$ cat config.mk
export PLATFORM = asap7
export DESIGN_NAME = program_loader
export DESIGN_NICKNAME = d
export VERILOG_FILES = /design/src/rtl/program_loader.sv
export SDC_FILE = /design/constraint.sdc
export NUM_CORES = 1
export LEC_CHECK = 0
export ABC_AREA = 0
export BUFFER_PORTS_ARGS = -buffer_cell BUFx2_ASAP7_75t_R
export CAP_MARGIN = 25
export CORE_MARGIN = 1.2
export CORE_UTILIZATION = 60
export CORNER = WC
export CTS_CLUSTER_DIAMETER = 40
export DETAILED_ROUTE_END_ITERATION = 8
export PLACE_DENSITY = 0.83
export SLEW_MARGIN = 20
export SYNTH_ARGS = -nofsm -noshare
export SYNTH_HDL_FRONTEND = slang
export SYNTH_SLANG_ARGS = --single-unit
$ cat constraint.sdc
# times in ps, capacitances in fF
create_clock -name clk -period 520 [get_ports clk]
set_input_delay 52 -clock clk [delete_from_list [all_inputs] [get_ports clk]]
set_output_delay 52 -clock clk [all_outputs]
set_load 2 [all_outputs]
$ cat src/rtl/program_loader.sv
// Boot loader: assembles a little-endian word stream into instruction memory, then releases the core.
// Optional trailing checksum word enabled by defining PROGRAM_LOADER_CHECKSUM_EN.
module program_loader #(
  parameter int ADDR_WIDTH = 10,
  parameter int MAX_WORDS  = 1024
) (
  input  logic                  clk,
  input  logic                  resetn,
  input  logic [7:0]            in_data,
  input  logic                  in_valid,
  output logic                  in_ready,
  output logic                  imem_we,
  output logic [ADDR_WIDTH-1:0] imem_addr,
  output logic [31:0]           imem_wdata,
  output logic                  core_resetn,
  output logic                  done,
  output logic                  error
);

  typedef enum logic [2:0] {
    S_LEN  = 3'd0,
    S_DATA = 3'd1,
    S_DONE = 3'd2,
    S_ERR  = 3'd3
`ifdef PROGRAM_LOADER_CHECKSUM_EN
    , S_CSUM = 3'd4
`endif
  } state_e;

  state_e                state_q, state_d;
  logic [1:0]            byte_cnt_q, byte_cnt_d;
  logic [23:0]           shift_q, shift_d;
  logic [31:0]           len_q, len_d;
  logic [ADDR_WIDTH:0]   word_cnt_q, word_cnt_d;
  logic                  in_ready_q, in_ready_d;
  logic                  we_q, we_d;
  logic [ADDR_WIDTH-1:0] addr_q, addr_d;
  logic [31:0]           wdata_q, wdata_d;
  logic                  core_resetn_q, core_resetn_d;
  logic                  done_q, done_d;
  logic                  error_q, error_d;
`ifdef PROGRAM_LOADER_CHECKSUM_EN
  logic [31:0]           sum_q, sum_d;
`endif

  logic                  xfer_s;
  logic                  last_byte_s;
  logic [31:0]           word_s;

  assign xfer_s      = in_valid & in_ready_q;
  assign last_byte_s = xfer_s & (byte_cnt_q == 2'd3);
  // The fourth byte arrives on in_data; earlier three sit in shift_q with b0 lowest.
  assign word_s      = {in_data, shift_q};

  // Next-state and registered-output logic
  always_comb begin
    state_d       = state_q;
    byte_cnt_d    = byte_cnt_q;
    shift_d       = shift_q;
    len_d         = len_q;
    word_cnt_d    = word_cnt_q;
    we_d          = 1'b0;
    addr_d        = addr_q;
    wdata_d       = wdata_q;
`ifdef PROGRAM_LOADER_CHECKSUM_EN
    sum_d         = sum_q;
`endif

    if (xfer_s) begin
      byte_cnt_d = byte_cnt_q + 2'd1;
      shift_d    = word_s[31:8];
    end else begin
      byte_cnt_d = byte_cnt_q;
    end

    case (state_q)
      S_LEN: begin
        if (last_byte_s) begin
          len_d      = word_s;
          word_cnt_d = '0;
          if ((word_s == 32'd0) || (word_s > 32'(MAX_WORDS))) begin
            state_d = S_ERR;
          end else begin
            state_d = S_DATA;
          end
        end else begin
          state_d = S_LEN;
        end
      end
      S_DATA: begin
        if (last_byte_s) begin
          we_d       = 1'b1;
          addr_d     = word_cnt_q[ADDR_WIDTH-1:0];
          wdata_d    = word_s;
          word_cnt_d = word_cnt_q + {{ADDR_WIDTH{1'b0}}, 1'b1};
`ifdef PROGRAM_LOADER_CHECKSUM_EN
          sum_d      = sum_q + word_s;
`endif
          if ((32'(word_cnt_q) + 32'd1) == len_q) begin
`ifdef PROGRAM_LOADER_CHECKSUM_EN
            state_d = S_CSUM;
`else
            state_d = S_DONE;
`endif
          end else begin
            state_d = S_DATA;
          end
        end else begin
          state_d = S_DATA;
        end
      end
`ifdef PROGRAM_LOADER_CHECKSUM_EN
      S_CSUM: begin
        if (last_byte_s) begin
          if (word_s == sum_q) begin
            state_d = S_DONE;
          end else begin
            state_d = S_ERR;
          end
        end else begin
          state_d = S_CSUM;
        end
      end
`endif
      S_DONE:  state_d = S_DONE;
      S_ERR:   state_d = S_ERR;
      default: state_d = S_ERR;
    endcase

    in_ready_d    = (state_d != S_DONE) && (state_d != S_ERR);
    // Release lags the final write by one cycle so the last word is in memory first.
    done_d        = (state_q == S_DONE);
    core_resetn_d = (state_q == S_DONE);
    error_d       = (state_d == S_ERR);
  end

  // State and output registers with synchronous active-low reset
  always_ff @(posedge clk) begin
    if (!resetn) begin
      state_q       <= S_LEN;
      byte_cnt_q    <= 2'd0;
      shift_q       <= 24'd0;
      len_q         <= 32'd0;
      word_cnt_q    <= '0;
      in_ready_q    <= 1'b0;
      we_q          <= 1'b0;
      addr_q        <= '0;
      wdata_q       <= 32'd0;
      core_resetn_q <= 1'b0;
      done_q        <= 1'b0;
      error_q       <= 1'b0;
`ifdef PROGRAM_LOADER_CHECKSUM_EN
      sum_q         <= 32'd0;
`endif
    end else begin
      state_q       <= state_d;
      byte_cnt_q    <= byte_cnt_d;
      shift_q       <= shift_d;
      len_q         <= len_d;
      word_cnt_q    <= word_cnt_d;
      in_ready_q    <= in_ready_d;
      we_q          <= we_d;
      addr_q        <= addr_d;
      wdata_q       <= wdata_d;
      core_resetn_q <= core_resetn_d;
      done_q        <= done_d;
      error_q       <= error_d;
`ifdef PROGRAM_LOADER_CHECKSUM_EN
      sum_q         <= sum_d;
`endif
    end
  end

  assign in_ready    = in_ready_q;
  assign imem_we     = we_q;
  assign imem_addr   = addr_q;
  assign imem_wdata  = wdata_q;
  assign core_resetn = core_resetn_q;
  assign done        = done_q;
  assign error       = error_q;

endmodule

==> results.txt, run 1 <==
setup slack at placement -> 53.4 ps
Tot GR Track Use -> 0.0907
Ys Warns -> 1
WL final -> 1450 um
Die ar. -> 198 um2
drt initial violations -> 225
Final GP Congestion -> 0.574
post-synthesis sequential area ratio -> 0.417
clock root buffer -> BUFx4
postcts setup bufs -> 0
Clock transition at path regs -> 20 ps
drt drc -> 0
pin count of the biggest net entering global routing -> 53
Post-Syn Instances -> 655
RSZ-0062 raised after global routing -> false
fmax -> 2080 MHz
Arr. time, crit path -> 589 ps
CTS tree -> built
# fillers -> 640
share of cells above drive strength 1 -> 0.418
vias in the first global route -> 4,826
global route overflow -> 0
clock skew -> 8.47 ps
Nets -> 630
drt pass-1 iters -> 4
post-synthesis cell type count -> 36
Worst-Skew Late Latency -> 124 ps
Slew Viols, Final -> 0
max_slew headroom -> 0.287
Setup crit start kind -> flip-flop
post-CTS resize count -> 0
Critical Path RT -> 630 ps
setup slack after layout -> 40.3 ps
worst min-delay path class -> input pin to flip-flop
fin crit period -> 480 ps
Initial Utilization -> 0.622
hold slack -> 14.2 ps
fraction of registers with async set/reset -> 0
fin crit share -> 0.922
status -> completed
P_leak -> 1190 nW
Die Width -> 14.1 um
setup violators final -> 0
DR vias -> 5,267
slew at the pin with the worst max-slew slack -> 228 ps
maxcap violations -> 0
mapped cell area -> 81.9 um2
Setup crit end kind -> flip-flop
Detailed Place HPWL -> 1030 um
CTS buffer count -> 17
H-tree levels -> 4
Mapped Avg Cell Area -> 0.125 um2
Yosys reg bits -> 117
Syn-to-layout area delta -> 3.95%
diode count -> 0
Die Y -> 14.1 um
worst vdd ir -> 0.00215 V
core box area -> 132 um2
TNS Setup -> 0 ps
top_reg_cell synth -> DFFHQNx1
Vias/cell -> 7.37
Bufs on Longest Clock Path -> 2
first-pass GRT wire length -> 2290 um
CP Class -> flip-flop to flip-flop
Wirelength per Cell -> 2.03 um
Final Hold Fails -> 0
Cell Pwr Density -> 5570 nW/um2
io pins -> 58
syn nets -> 666
# port buffers -> 57
worst-path fanout max -> 8
Post-DRT Antenna Nets -> 0
clk sinks -> 117
Placement Rows -> 42
## flip-flops by register name, indices dropped and copies added (netlist names)
| register | cells |
|---|---|
| imem_addr | 10 |
| state_q | 2 |
| imem_wdata | 32 |
| shift_q | 24 |
| word_cnt_q | 11 |
| error | 1 |
| len_q | 32 |
| in_ready | 1 |
| imem_we | 1 |
| done | 1 |
| byte_cnt_q | 2 |
## cell usage in the layout, fill, tap and decap left out, drive strengths merged
cell type,Yosys,final
AOI22,1,1
AOI211,1,1
BUF,142,117
OA21,13,13
OA211,99,99
OR2,4,4
XNOR2,13,13
NAND3,3,3
OR5,2,2
NOR3,4,4
DFFHQN,117,117
AO32,4,4
AND4,7,7
NOR2,5,5
INV,86,87
OR3,27,27
AND5,4,4
AOI21,3,3
OR4,9,9
NAND2,58,58
AO21,32,32
OAI21,7,7
AND3,4,4
XOR2,2,2
AND2,7,7
AO221,1,1
## power breakdown
part	internal, mW	total [mW]	switching (mW)
combinational	0.0144	0.0307	0.0155
clock	0.145	0.225	0.0796
sequential	0.216	0.219	0.00250
total	0.375	0.474	0.0976
## final cells by class
cell class | instances | area (um2) | area share
clock inverters | 1 | 0.0729 | 0.000856
flip-flops and latches | 117 | 34.1 | 0.401
clock buffers | 30 | 4.88 | 0.0574
well taps | 84 | 2.45 | 0.0288
inverters | 86 | 3.78 | 0.0443
multi-input cells | 310 | 33.3 | 0.391
repair buffers | 87 | 6.59 | 0.0774
## synth_stat cells, types with 2 or more instances
master,count,area share
BUFx2,128,0.11
DFFHQNx1,117,0.42
OA211x2,99,0.14
INVx1,85,0.045
NAND2x1,58,0.062
AO21x1,32,0.034
OR3x1,27,0.029
OA21x2,13,0.016
XNOR2x2,13,0.025
BUFx3,10,0.011
AND2x2,7,0.0075
OAI21x1,7,0.010
AND4x1,6,0.0075
OR4x1,6,0.0075
NOR2x1,5,0.0053
AO32x1,4,0.0057
NOR3x1,4,0.0078
AND3x1,3,0.0032
AND5x1,3,0.0043
AOI21x1,3,0.0043
BUFx6f,3,0.0053
OR4x2,3,0.0043
NAND3x1,2,0.0039
OR2x2,2,0.0021
OR2x4,2,0.0028
OR5x1,2,0.0028
XOR2x2,2,0.0039
## cells by family after synthesis
group,synth area share
XOR/XNOR,0.0294
buffers and inverters,0.177
flip-flops,0.417
AO/OA/AOI/OAI,0.217
AND/OR/NAND/NOR,0.160
## critical path, cell delays in order, from the launching register on
cell and delay [ps]:
DFFHQNx1 120, OR4x1 80, OR3x1 67, XNOR2x2 52, AND5x2 65, AND4x2 61, AOI211x1 20
## repair_timing
item / CTS / global route
endpoints found under the setup margin: 0 / 0
hold buffers: 9 / 0
hold endpoints to repair: 18 / 0
## metal layers
metal	GRT usage	wire length, um	share of wire
M7	0	0	0
M6	0	0	0
M5	0.0291	38	0.026
M4	0.0343	142	0.098
M3	0.187	737	0.51
M2	0.192	532	0.37
## per-stage QoR
step | power (mW) | cell area (um2) | std cells | util
3_3_place_gp | 0.254 | 79.5 | 675 | 0.604
4_1_cts | 0.475 | 85.1 | 715 | 0.647
3_5_place_dp | 0.255 | 79.5 | 675 | 0.604
5_1_grt | 0.483 | 85.1 | 715 | 0.647
2_1_floorplan | 0.253 | 81.9 | 655 | -
6_report | 0.474 | 85.1 | 715 | 0.647
## worst paths after layout
path	startpoint	endpoint	slack (ps)	cells past startpoint
worst max register to register	word_cnt_q[4]	error	40	6
worst min register to register	word_cnt_q[5]	word_cnt_q[5]	93	1
worst min-delay path	in_data[5]	shift_q[21]	14	3
worst max-delay path	word_cnt_q[4]	error	40	6
Power figures use the tool's default switching activity.
==> run 2: changes to the inputs <==
Settings changed: CORE_UTILIZATION 60 to 28, PLACE_DENSITY 0.83 to 0.47.
Clock period 520 ps to 592 ps, I/O delays scaled along.
==> run 2 against run 1 <==
  * Die area up 92%
  * Global-route usage down 3.7 points
  * Non-clock buffer count down 8
  * Sequential cell count unchanged
  * Critical endpoint unchanged
  * Largest cell class unchanged
  * Largest power group unchanged
==> results.txt, run 2 (synthesis results as in run 1) <==
drt drc -> 0
clock root buffer -> BUFx4
worst hold path endpoint -> state_q[1]
Final GP Congestion -> 0.528
Slew Viols, Final -> 0
setup violators final -> 0
Wirelength per Cell -> 2.21 um
Post-DRT Antenna Nets -> 0
DR vias -> 5,130
WL final -> 1650 um
slew at the pin with the worst max-slew slack -> 167 ps
Setup crit end kind -> flip-flop
Initial Utilization -> 0.288
RSZ-0062 raised after global routing -> false
r2r endpoint -> error
M4 Routed Length -> 93 um
pin count of the biggest net entering global routing -> 106
Final Non-Filler Cells -> 748
Hold Path Cell Cnt -> 4
Clock transition at path regs -> 21 ps
worst min-delay path class -> input pin to flip-flop
P_leak -> 1230 nW
M3 WL post-DR -> 799 um
fin crit share -> 0.869
setup slack after layout -> 77.3 ps
Design Area, Final -> 87.8 um2
fmax -> 1940 MHz
Vias/cell -> 6.86
drt initial violations -> 110
share of cells above drive strength 1 -> 0.412
CTS buffer count -> 17
Die Width -> 19.5 um
fin crit period -> 515 ps
vias in the first global route -> 4,607
drt pass-1 iters -> 4
H-tree levels -> 4
slowest stage delay, CP -> 120 ps
Critical R2R Launch -> word_cnt_q[3]
TNS Setup -> 0 ps
diode count -> 0
Setup crit start kind -> flip-flop
Crit-path slowest cell -> OR4x2
delay-heaviest family, CP -> simple AND/OR/NAND/NOR gates
Detailed Place HPWL -> 1150 um
Top Layer Used -> M5
Area after DPL -> 80.2 um2
DP Cell Count -> 707
CTS tree -> built
Worst-Skew Late Latency -> 125 ps
clk sinks -> 117
Crit path buffers/inverters -> 0
worst vdd ir -> 0.00191 V
max_slew headroom -> 0.479
CP Class -> flip-flop to flip-flop
clock skew -> 10.1 ps
Placement Rows -> 62
Nets -> 622
M2 WL -> 717 um
first-pass GRT wire length -> 2560 um
critical path cell sequence -> OR4x2 > OR3x1 > XNOR2x2 > AND5x2 > AND4x2 > AOI211x1
io pins -> 58
Syn-to-layout area delta -> 7.23%
Tot GR Track Use -> 0.0533
Die Y -> 19.5 um
Bufs on Longest Clock Path -> 2
highest-count cells in the layout ignoring fill and taps -> 117 x DFFHQNx1, 99 x OA211x2, 85 x INVx1
Die ar. -> 380 um2
global route overflow -> 0
reg2reg path depth -> 6
Cell Pwr Density -> 5560 nW/um2
core box area -> 285 um2
maxcap violations -> 0
flop-to-flop setup slack -> 77 ps
setup slack at placement -> 86.0 ps
worst-path fanout max -> 16
# port buffers -> 57
status -> completed
Arr. time, crit path -> 625 ps
Final Hold Fails -> 0
worst hold start -> resetn
commonest non-fill, non-tap cell in the layout -> DFFHQNx1
Critical Path RT -> 703 ps
==> run 2: cell count changes in the layout (fill, tap and decap cells not counted), sizes merged <==
cell and change:
BUF -10, INV +3
==> run 2: per-layer routing <==
metal | track usage | vias to the layer above
M1 | - | 2019
M2 | 0.123 | 2869
M3 | 0.103 | 189
M4 | 0.0198 | 53
M5 | 0.0134 | 0
M6 | 0 | 0
M7 | 0 | -
==> run 2: power breakdown <==
| group | internal [mW] | total [mW] | switching [mW] |
|---|---|---|---|
| Clock | 0.188 | 0.270 | 0.0811 |
| Sequential | 0.190 | 0.192 | 0.00252 |
| Combinational | 0.0125 | 0.0267 | 0.0134 |
| Total | 0.390 | 0.489 | 0.0970 |
==> run 2: layout make-up <==
cell class                 instances  area [um2]
clock buffer                      28        6.60
clock inverter                     4       0.321
fill                            1315         197
inverter                          86        3.78
multi-input combinational        310        33.3
sequential                       117        34.1
tap                              124        3.62
timing repair buffer              79        6.14
==> run 2: through the flow <==
step	power [mW]	hold slack, ps	utilization
finish	0.489	12.2	0.308
global route	0.500	5.50	0.308
floorplan	0.222	71.5	-
detailed placement	0.224	93.4	0.282
CTS	0.491	10.1	0.308
global placement	0.224	93.1	0.282
==> run 2: worst max path at each step <==
stage | slack (ps) | start | cells after the start | to
CTS | 78 | word_cnt_q[3] | 6 | error
global route | 70 | word_cnt_q[3] | 6 | error
global placement | 95 | word_cnt_q[3] | 6 | error
floorplan | 125 | word_cnt_q[1] | 8 | in_ready
detailed placement | 86 | word_cnt_q[3] | 6 | error
finish | 77 | word_cnt_q[3] | 6 | error
==> run 2: worst min-delay path, cell delays in order <==
cell and delay [ps]:
BUFx2 23, BUFx3 27, INVx1 26, AOI21x1 19
==> run 2: repair_timing <==
item	in CTS	in global routing
resized for setup	0	0
hold buffers	9	0
setup buffers	0	0
endpoints found under the hold margin	17	0
endpoints found under the setup margin	0	0
==> run 3: changes to the inputs <==
Settings changed: PLACE_DENSITY 0.47 to 0.48, RECOVER_POWER set to 100.
Clock period 592 ps to 441 ps, I/O delays scaled along.
==> run 3 against run 2 <==
  * The run now ends with negative setup slack unresolved
  * Clock power rose by 18%
  * Combinational power rose by 43%
  * Worst setup slack got worse by 78 ps
  * Non-clock buffer count rose by 31
  * Global-route usage rose by 0.13 points
  * Critical path depth rose by 1
  * Sequential cell count did not move
  * Die area did not move
  * Via count rose by 0.70%
  * Critical path type unchanged
  * Critical endpoint is now in_ready
  * Largest power group unchanged
  * Highest routed layer unchanged
==> results.txt, run 3 (synthesis results as in run 1) <==
status -> finished, violations left
violations in the final reports -> negative setup slack
Critical Path RT -> 540 ps
Nets -> 653
global route overflow -> 0
DR vias -> 5,166
Placement Rows -> 62
CTS buffer count -> 17
Tot GR Track Use -> 0.0546
Final Hold Fails -> 0
Arr. time, crit path -> 541 ps
pin count of the biggest net entering global routing -> 61
CTS tree -> built
reg2reg path depth -> 7
core box area -> 285 um2
Setup crit end kind -> flip-flop
fin crit share -> 1.00
# fillers -> 1,316
TNS Setup -> -0.775 ps
flop-to-flop setup slack -> -0.8 ps
worst hold start -> in_data[2]
maxcap violations -> 0
commonest non-fill, non-tap cell in the layout -> DFFHQNx1
Clock transition at path regs -> 22 ps
Bufs on Longest Clock Path -> 2
hold slack -> 9.72 ps
# port buffers -> 57
Hold Path Cell Cnt -> 3
setup violators final -> 1
share of cells above drive strength 1 -> 0.443
worst min-delay path class -> input pin to flip-flop
CP Class -> flip-flop to flip-flop
drt initial violations -> 133
io pins -> 58
highest-count cells in the layout ignoring fill and taps -> 117 x DFFHQNx1, 102 x BUFx2, 99 x OA211x2
worst vdd ir -> 0.00211 V
P_leak -> 1250 nW
Critical R2R Launch -> word_cnt_q[0]
Syn-to-layout area delta -> 9.04%
Detailed Place HPWL -> 1210 um
Post-DRT Antenna Nets -> 0
drt pass-1 iters -> 3
Slew Viols, Final -> 0
clk sinks -> 117
RSZ-0062 raised after global routing -> true
vias in the first global route -> 4,846
Worst-Skew Late Latency -> 123 ps
fmax -> 2260 MHz
fin crit period -> 442 ps
H-tree levels -> 4
Vias/cell -> 6.63
clock skew -> 8.26 ps
Wirelength per Cell -> 2.15 um
Die Y -> 19.5 um
Final GP Congestion -> 0.535
Cell Pwr Density -> 6890 nW/um2
slew at the pin with the worst max-slew slack -> 158 ps
Die Width -> 19.5 um
max_slew headroom -> 0.506
clock root buffer -> BUFx4
Setup crit start kind -> flip-flop
Initial Utilization -> 0.288
setup slack after layout -> -0.775 ps
first-pass GRT wire length -> 2640 um
worst-path fanout max -> 7
drt drc -> 0
r2r endpoint -> in_ready
worst hold path endpoint -> shift_q[18]
Die ar. -> 380 um2
WL final -> 1680 um
diode count -> 0
[run 3: cell types whose count changed in the layout (fill, tap and decap cells not counted), sizes merged]
cell | previous run | this run
BUF | 107 | 136
INV | 90 | 92
[run 3: worst max-delay path by stage]
stage                             start  endpoint  depth (start not counted)
after global placement    word_cnt_q[3]  in_ready                          7
after CTS                 word_cnt_q[1]     error                          6
final                     word_cnt_q[0]  in_ready                          7
after floorplan           word_cnt_q[0]  in_ready                          8
after detailed placement  word_cnt_q[3]  in_ready                          7
after global routing      word_cnt_q[0]  in_ready                          7
[run 3: through the flow]
step	area [um2]	cells	utilization	setup WS (ps)	total power, mW
after floorplan	81.9	655	-	-19.5	0.298
after global placement	82.2	735	0.289	-2.50	0.302
after detailed placement	82.2	735	0.289	-4.86	0.303
after CTS	89.3	779	0.314	-2.60	0.618
after global routing	89.3	779	0.314	-10.6	0.629
final	89.3	779	0.314	-0.775	0.615
[run 3: routing by layer]
layer  track usage  wire length [um]
M7               0                 0
M6               0                 0
M5          0.0142                36
M4          0.0190                96
M3           0.104               799
M2           0.130               742
[run 3: cell type report]
| cell class | instances | area [um2] | share of cell area |
|---|---|---|---|
| repair buffers | 110 | 8.28 | 0.0927 |
| inverters | 86 | 3.78 | 0.0423 |
| multi-input cells | 310 | 33.4 | 0.374 |
| flip-flops and latches | 117 | 34.1 | 0.382 |
| clock inverters | 6 | 0.525 | 0.00588 |
| well taps | 124 | 3.62 | 0.0405 |
| clock buffers | 26 | 5.55 | 0.0622 |
[run 3: what timing repair did]
item | CTS | global route
resized for setup | 3 | 4
pin swaps | 7 | 6
setup endpoints to repair | 3 | 5
endpoints found under the hold margin | 19 | 0
hold buffers | 10 | 0
setup buffers | 2 | 0
[run 3: critical path, stage by stage, from the launching register on]
cell      delay (ps)
DFFHQNx1          82
OR4x2             93
BUFx6f            39
OA21x2            35
OA211x2           47
OA21x2            46
NAND3x2           28
AND3x2            46
[run 3: report_power, final]
| group | leakage, nW | switching, mW | internal (mW) |
|---|---|---|---|
| Sequential | 300 | 0.00261 | 0.254 |
| Clock | 124 | 0.108 | 0.211 |
| Combinational | 829 | 0.0193 | 0.0182 |
| Total | 1250 | 0.130 | 0.484 |
